$ cat config.mk
export PLATFORM = asap7
export DESIGN_NAME = screen_saver_bouncer
export DESIGN_NICKNAME = d
export VERILOG_FILES = /design/src/rtl/screen_saver_bouncer.sv
export SDC_FILE = /design/constraint.sdc
export NUM_CORES = 1
export LEC_CHECK = 0
export ABC_AREA = 1
export BUFFER_PORTS_ARGS = -buffer_cell BUFx2_ASAP7_75t_R
export CORE_MARGIN = 1.2
export CORE_UTILIZATION = 35
export CORNER = TC
export DETAILED_ROUTE_END_ITERATION = 7
export GPL_TIMING_DRIVEN = 0
export PLACE_DENSITY = 0.52
export SLEW_MARGIN = 5
export SYNTH_ARGS = -nofsm -noshare
export SYNTH_HDL_FRONTEND = slang
export SYNTH_SLANG_ARGS = --single-unit
export TNS_END_PERCENT = 5
$ cat constraint.sdc
# times in ps, capacitances in fF
create_clock -name clock25MHz -period 480 [get_ports clock25MHz]
set_clock_uncertainty 10 [all_clocks]
set_input_delay 96 -clock clock25MHz [delete_from_list [all_inputs] [get_ports clock25MHz]]
set_output_delay 96 -clock clock25MHz [all_outputs]
set_load 3 [all_outputs]
$ cat src/rtl/screen_saver_bouncer.sv
// Bouncing square sprite for the screen-saver pattern: moves one step per prescaler tick,
// reflects off all four edges of the active area and cycles an 8-colour palette per bounce.
module screen_saver_bouncer #(
    parameter int H_ACTIVE     = 640,
    parameter int V_ACTIVE     = 480,
    parameter int BALL_HALF    = 10,
    parameter int PRESCALE_MAX = 65536,
    parameter int STEP_X       = 1,
    parameter int STEP_Y       = 1,
    parameter int START_X      = 100,
    parameter int START_Y      = 100
) (
    input  logic       clock25MHz,
    input  logic       reset,
    input  logic       enable,
    input  logic [9:0] x,
    input  logic [9:0] y,
    output logic [3:0] red,
    output logic [3:0] green,
    output logic [3:0] blue,
    output logic [9:0] ball_x,
    output logic [9:0] ball_y,
    output logic       bounce
);

    localparam int PW = $clog2(PRESCALE_MAX);
    localparam logic [PW-1:0] PRE_LAST = PW'(PRESCALE_MAX - 1);

    localparam logic [10:0] XMIN   = 11'(BALL_HALF);
    localparam logic [10:0] XMAX   = 11'(H_ACTIVE - 1 - BALL_HALF);
    localparam logic [10:0] YMIN   = 11'(BALL_HALF);
    localparam logic [10:0] YMAX   = 11'(V_ACTIVE - 1 - BALL_HALF);
    localparam logic [10:0] STEPX  = 11'(STEP_X);
    localparam logic [10:0] STEPY  = 11'(STEP_Y);
    localparam logic [10:0] HALF   = 11'(BALL_HALF);
    localparam logic [10:0] HACT   = 11'(H_ACTIVE);
    localparam logic [10:0] VACT   = 11'(V_ACTIVE);

    logic [PW-1:0] prescaler;
    logic          dir_x;        // 1 = moving towards larger coordinates
    logic          dir_y;
    logic [2:0]    colour_idx;
    logic          tick;
    logic [9:0]    nx, ny;
    logic          ndir_x, ndir_y;
    logic          hit_x, hit_y;
    logic          inside_p0;

    function automatic logic [11:0] palette(input logic [2:0] idx);
        case (idx)
            3'd0:    palette = 12'hFFF;
            3'd1:    palette = 12'hF00;
            3'd2:    palette = 12'h0F0;
            3'd3:    palette = 12'h00F;
            3'd4:    palette = 12'hFF0;
            3'd5:    palette = 12'h0FF;
            3'd6:    palette = 12'hF0F;
            default: palette = 12'hF80;
        endcase
    endfunction

    // One axis of motion; all compares are 11 bits wide so neither edge can wrap.
    function automatic void axis_step(
        input  logic [9:0]  pos,
        input  logic        dir,
        input  logic [10:0] lo,
        input  logic [10:0] hi,
        input  logic [10:0] step,
        output logic [9:0]  npos,
        output logic        ndir,
        output logic        hit
    );
        logic [10:0] pos_w;
        logic [10:0] sum;
        logic [10:0] diff;
        pos_w = {1'b0, pos};
        sum   = pos_w + step;
        diff  = pos_w - step;
        npos  = pos;
        ndir  = dir;
        hit   = 1'b0;
        if (dir) begin
            if (sum > hi) begin
                npos = hi[9:0];
                ndir = 1'b0;
                hit  = 1'b1;
            end else begin
                npos = sum[9:0];
            end
        end else begin
            if (pos_w < lo + step) begin
                npos = lo[9:0];
                ndir = 1'b1;
                hit  = 1'b1;
            end else begin
                npos = diff[9:0];
            end
        end
    endfunction

    always_comb begin
        tick   = enable && (prescaler == PRE_LAST);
        nx     = ball_x;
        ny     = ball_y;
        ndir_x = dir_x;
        ndir_y = dir_y;
        hit_x  = 1'b0;
        hit_y  = 1'b0;
        axis_step(ball_x, dir_x, XMIN, XMAX, STEPX, nx, ndir_x, hit_x);
        axis_step(ball_y, dir_y, YMIN, YMAX, STEPY, ny, ndir_y, hit_y);
    end

    // Stage p0: sprite hit test against the position held before this edge
    always_comb begin
        inside_p0 = ({1'b0, x} + HALF >= {1'b0, ball_x}) &&
                    ({1'b0, x} <= {1'b0, ball_x} + HALF) &&
                    ({1'b0, y} + HALF >= {1'b0, ball_y}) &&
                    ({1'b0, y} <= {1'b0, ball_y} + HALF) &&
                    ({1'b0, x} < HACT) && ({1'b0, y} < VACT);
    end

    // Stage p1: registered pixel plus motion state
    always_ff @(posedge clock25MHz) begin
        if (reset) begin
            prescaler  <= '0;
            ball_x     <= 10'(START_X);
            ball_y     <= 10'(START_Y);
            dir_x      <= 1'b1;
            dir_y      <= 1'b1;
            colour_idx <= 3'd0;
            bounce     <= 1'b0;
            red        <= 4'h0;
            green      <= 4'h0;
            blue       <= 4'h0;
        end else begin
            if (enable)
                prescaler <= tick ? '0 : prescaler + PW'(1);
            bounce <= tick && (hit_x || hit_y);
            if (tick) begin
                ball_x <= nx;
                ball_y <= ny;
                dir_x  <= ndir_x;
                dir_y  <= ndir_y;
                if (hit_x || hit_y)
                    colour_idx <= colour_idx + 3'd1;
            end
            {red, green, blue} <= inside_p0 ? palette(colour_idx) : 12'h000;
        end
    end

endmodule

[Word level (Yosys, flattened, before mapping)]
Index checks and enable logic that the tools add are counted.
Storage, ports and cells
  bits in registers: 54
  input port bits: 23
  output and inout port bits: 33
  logic and storage cells: 67
Operators by class
  $add $sub $neg: 10
  magnitude comparators: 10
  eq/ne operators: 7
  mux-type cells: 18
  bitwise operators: 1
  reductions and logical operators: 11
Operators by type and width (number)
  case mux 12 bit (7 select lines): 1
  two-way mux 10 bit: 6
  adder 10 x 4 -> 11 bit, second input constant: 4
  adder 10 x 1 -> 11 bit, second input constant: 2
  greater-or-equal comparator 11 x 10 -> 1 bit: 2
  <= comparator 10 x 11 -> 1 bit: 2
  less-than comparator 10 x 4 -> 1 bit, second input constant: 2
  subtractor 10 x 1 -> 10 bit, second input constant: 2
  adder 16 x 1 -> 16 bit, second input constant: 1
  == test 16 bit, second input constant: 1
  two-way mux 16 bit: 1
  > comparator 11 x 10 -> 1 bit, second input constant: 1
  > comparator 11 x 9 -> 1 bit, second input constant: 1
  less-than comparator 10 bit, second input constant: 1
  less-than comparator 10 x 9 -> 1 bit, second input constant: 1
  two-way mux 1 bit: 10
  == test 3 bit, second input constant: 3
  logical AND 1 bit: 7
  == test 3 x 2 -> 1 bit, second input constant: 2
  adder 3 x 1 -> 3 bit, second input constant: 1
  == test 3 x 1 -> 1 bit, second input constant: 1
  zero test 3 bit: 1
  AND reduction 2 bit: 1
  OR reduction 2 bit: 1
  2 further kinds: 2

[Depth between registers and ports, before layout]
  depth in word-level cells: 9
  mapped depth: 14
  depth with buffers taken out: 13

[Least setup slack after synthesis]
OpenSTA, ideal clock, no wires.
  path kind: in2reg
  from: in y[1]
  to: reg blue[2]
  setup time: 21.2 ps
  arrival time: 376.0 ps
  required time: 448.8 ps
  slack: 72.8 ps
  cell stages on the path: 13
  path buffers: 1
  cell sequence: BUFx2 > NAND2x1 > AND2x2 > NOR2x1 > AND2x2 > FAx1 > AOI21x1 > NAND2x1 > OAI21x1 > AOI21x1 > NOR2x1 > NAND2x2 > NOR3x1
Between the ends
  longest elaborated chain between the ends: 8
  elaborated cells between the ends (all ways): 10
  those cells by class: 1 x add/sub; 3 x order compare; 1 x bitwise; 5 x reduce/logical
Ends and longest elaborated chain
  start: declaration: line 17  | input logic [9:0] y,
  adder 10 x 4 -> 11 bit: line 117  | ({1'b0, y} + HALF >= {1'b0, ball_y}) &&
  greater-or-equal comparator 11 x 10 -> 1 bit: line 117
  logical AND 1 bit: line 116  | ({1'b0, x} <= {1'b0, ball_x} + HALF) &&
  logical AND 1 bit: line 117
  logical AND 1 bit: line 118  | ({1'b0, y} <= {1'b0, ball_y} + HALF) &&
  logical AND 1 bit (*): line 119  | ({1'b0, x} < HACT) && ({1'b0, y} < VACT);
  NOT 1 bit (no line) (*)
  OR reduction 2 bit (no line) (*)
  end signal: assignment: line 147  | {red, green, blue} <= inside_p0 ? palette(colour_idx) : 12'h000;
  end: declaration: line 20  | output logic [3:0] blue,
Every way passes the cells marked *; elsewhere a longest branch is shown, timed or not.
A chain may end at the register's enable or synchronous reset.

[Worst setup path in the final report]
  from: reg ball_x[1]
  to: reg green[2]
Between the ends
  longest elaborated chain between the ends: 9
  elaborated cells between the ends (all ways): 10
  those cells by class: 1 x add/sub; 2 x order compare; 1 x bitwise; 6 x reduce/logical
Ends and longest elaborated chain
  start: declaration: line 21  | output logic [9:0] ball_x,
  start signal: assignment: line 126  | ball_x <= 10'(START_X);
  start signal: assignment: line 140  | ball_x <= nx;
  adder 10 x 4 -> 11 bit: line 116
  <= comparator 10 x 11 -> 1 bit: line 116
  logical AND 1 bit (*): line 115  | inside_p0 = ({1'b0, x} + HALF >= {1'b0, ball_x}) &&
  logical AND 1 bit (*): line 116
  logical AND 1 bit (*): line 117
  logical AND 1 bit (*): line 118
  logical AND 1 bit (*): line 119
  NOT 1 bit (no line) (*)
  OR reduction 2 bit (no line) (*)
  end signal: assignment: line 147
  end: declaration: line 19  | output logic [3:0] green,
Marks and branches as above.

==> impl_metrics.env <==
export IMPL_status="completed"
export IMPL_p_per_area_nw_per_um2=3060
export IMPL_setup_violations_final=0
export IMPL_max_slew_margin_pct=70.3
export IMPL_fin_cells=868
export IMPL_finalPower_mw=0.262
export IMPL_wl_per_cell_um=1.75
export IMPL_numPortBuffers=50
export IMPL_hold_viol_final=0
export IMPL_grt_pass1_vias=5320
export IMPL_synth_seq_cells=46
export IMPL_rsz0062_at_grt="false"
export IMPL_numCtsBuffers=5
export IMPL_syn_to_final_growth_pct=11.0
export IMPL_layout_drive_gt1_share_pct=29.1
export IMPL_multi_input_area_sq_um=55.7
export IMPL_critical_path_top_delay_family="simple AND/OR/NAND/NOR gates"
export IMPL_dp_worst_setup_slack_ps=50.9
export IMPL_die_w_um=17.3
export IMPL_syn_cell_area_sq_um=77.3
export IMPL_gp_congestion=0.537
export IMPL_utilization_pct=39.8
export IMPL_seq_area_frac_synth_pct=17.4
export IMPL_hold_buffers=0
export IMPL_yosys_area_top_type_share_pct=17.4
export IMPL_gr_total_overflow=0
export IMPL_fin_ws_ps=107
export IMPL_cts_tree="built"
export IMPL_track_usage_pct=6.29
export IMPL_p_leak_nw=82.7
export IMPL_tightest_slew_ps=95.0
export IMPL_cts_setup_buffers=0
export IMPL_cp_data_required_time_ps=525
export IMPL_stdcell_area_sq_um=85.8
export IMPL_slowest_stage="DFFHQNx1"
export IMPL_max_freq_mhz=2680
export IMPL_dp_cells=860
export IMPL_crit_chain="BUFx6f > OAI21x1 > NAND3x2 > XOR2x2 > XOR2x2 > NAND3x1 > INVx1 > NAND2x1 > NOR2x1 > AOI21x1 > NOR3x1"
export IMPL_cp_num_buf_inv=2
export IMPL_drtIter0Drc=74
export IMPL_path_clk_slew_ps=32
export IMPL_core_sq_um=216
export IMPL_critPathArrivalTime_ps=418
export IMPL_drc_errors=0
export IMPL_most_common_layout_cells="NAND2x1, INVx1, NOR2x1, BUFx2, DFFHQNx1"
export IMPL_cts_resized=0
export IMPL_nNetsFinal=783
export IMPL_htree_num_levels=2
export IMPL_dp_hpwl_um=1260
export IMPL_dr_total_vias=5453
export IMPL_fillers=1122
export IMPL_root_buffer="BUFx4"
export IMPL_post_route_period_util_pct=77.7
export IMPL_finalMaxSlewViolations=0
export IMPL_clock_latency_ps=62
export IMPL_hold_path_class="in -> reg"
export IMPL_ioPinCount=56
export IMPL_grt_max_degree=17
export IMPL_dr_pass1_iters=3
export IMPL_fin_crit_ps=373
export IMPL_dpl_cell_area_sq_um=84.1
export IMPL_synth_cells=702
export IMPL_seq_area_sq_um=13.4
export IMPL_startpoint_type="flip-flop"
export IMPL_grt_pass1_wl_um=2520
export IMPL_critPathMaxStageDelay_ps=68
export IMPL_die_h_um=17.3
export IMPL_worstPathMaxFanout=10
export IMPL_path_class="reg -> reg"
export IMPL_whs_ps=52.1
export IMPL_synth_distinct_cells=39
export IMPL_viasPerCell=6.28
export IMPL_start_util_pct=35.8
export IMPL_diodes=0
export IMPL_synthTopCellsByArea="DFFHQNx1, NAND2x1, NOR2x1"
export IMPL_avgSynthCellArea_sq_um=0.110
export IMPL_yosysTopAreaCell="DFFHQNx1"
export IMPL_synth_nets=726
export IMPL_end_kind="flip-flop"
export IMPL_final_antenna_net_count=0
export IMPL_placementRows=54
export IMPL_max_vdd_ir_drop_v=0.00168
export IMPL_wl_um=1520
export IMPL_cts_max_path_buffers=2
export IMPL_synth_warnings=1
export IMPL_fin_tns_setup_ps=0
export IMPL_maxCapViolations=0
export IMPL_layout_commonest_cell="NAND2x1"
export IMPL_cts_sinks=46
export IMPL_die_area_sq_um=298
export IMPL_cpMostUsedCell="XOR2x2"
-- worst register-to-register path, stage delays in order, from the launching register on --
cell      delay [ps]
DFFHQNx1          68
BUFx6f            31
OAI21x1           39
NAND3x2           24
XOR2x2            44
XOR2x2            30
NAND3x1           20
INVx1             14
NAND2x1           15
NOR2x1            16
AOI21x1           32
NOR3x1            26
-- cell type report --
| type | instances | share of cell area, % |
|---|---|---|
| clock buffer | 7 | 1.61 |
| timing repair buffer | 50 | 4.25 |
| tap | 108 | 3.67 |
| inverter | 106 | 5.68 |
| multi-input combinational | 511 | 64.9 |
| buffer | 39 | 3.89 |
| sequential | 46 | 15.6 |
| clock inverter | 1 | 0.374 |
-- cell usage after synthesis, drive strengths merged --
| library cell | instances |
|---|---|
| INV | 106 |
| NAND2 | 101 |
| NOR2 | 86 |
| DFFHQN | 46 |
| AOI21 | 44 |
| AO21 | 43 |
| OAI21 | 43 |
| XOR2 | 40 |
| BUF | 39 |
| NAND3 | 28 |
| AND3 | 27 |
| AND2 | 26 |
| OA21 | 20 |
| NOR3 | 15 |
| AND4 | 8 |
| OA211 | 6 |
| OR3 | 6 |
| AND5 | 4 |
| AOI211 | 3 |
| OR2 | 3 |
| MAJ | 2 |
| OR4 | 2 |
| AO22 | 1 |
| FA | 1 |
| OAI22 | 1 |
| XNOR2 | 1 |
-- metal layers --
metal | GRT usage (%) | vias up | share of wire, % | wire length (um)
M1 | - | 2349 | - | -
M2 | 15.1 | 2925 | 45 | 680
M3 | 12.8 | 152 | 49 | 742
M4 | 1.39 | 27 | 4.7 | 71
M5 | 1.17 | 0 | 1.9 | 29
M6 | 0 | 0 | 0 | 0
M7 | 0 | - | 0 | 0
-- state kept, by name, indices dropped and copies added (netlist names) --
name,count
blue,1
bounce,1
prescaler,16
green,2
dir_y,1
colour_idx,3
ball_x,10
ball_y,10
red,1
dir_x,1
-- cells by family (layout without fill, tap and decap cells) --
| kind of cell | after synthesis | in the layout | synth area share [%] |
|---|---|---|---|
| compound gates | 161 | 161 | 22.6 |
| fa+ha+maj | 3 | 3 | 0.604 |
| simple gates | 306 | 306 | 40.3 |
| xor+xnor | 41 | 41 | 8.56 |
| flops | 46 | 46 | 17.4 |
| buf+inv | 145 | 203 | 10.6 |
-- path summary, 6_finish.rpt --
check,startpoint,end,slack [ps],cells after the start
min reg2reg,prescaler[0]$_SDFFE_PP0P_,prescaler[0]$_SDFFE_PP0P_,59,2
max,ball_x[1]$_SDFFE_PP0P_,green[2]$_SDFF_PP0_,107,11
max reg2reg,ball_x[1]$_SDFFE_PP0P_,green[2]$_SDFF_PP0_,107,11
min,enable,prescaler[0]$_SDFFE_PP0P_,52,3
-- report_power, final --
group,switching (mW),internal [mW],leakage [nW]
logic,0.0262,0.0171,70.5
registers,0.000436,0.113,10.0
clock network,0.0438,0.0618,2.17
(Power assumes the default switching activity.)
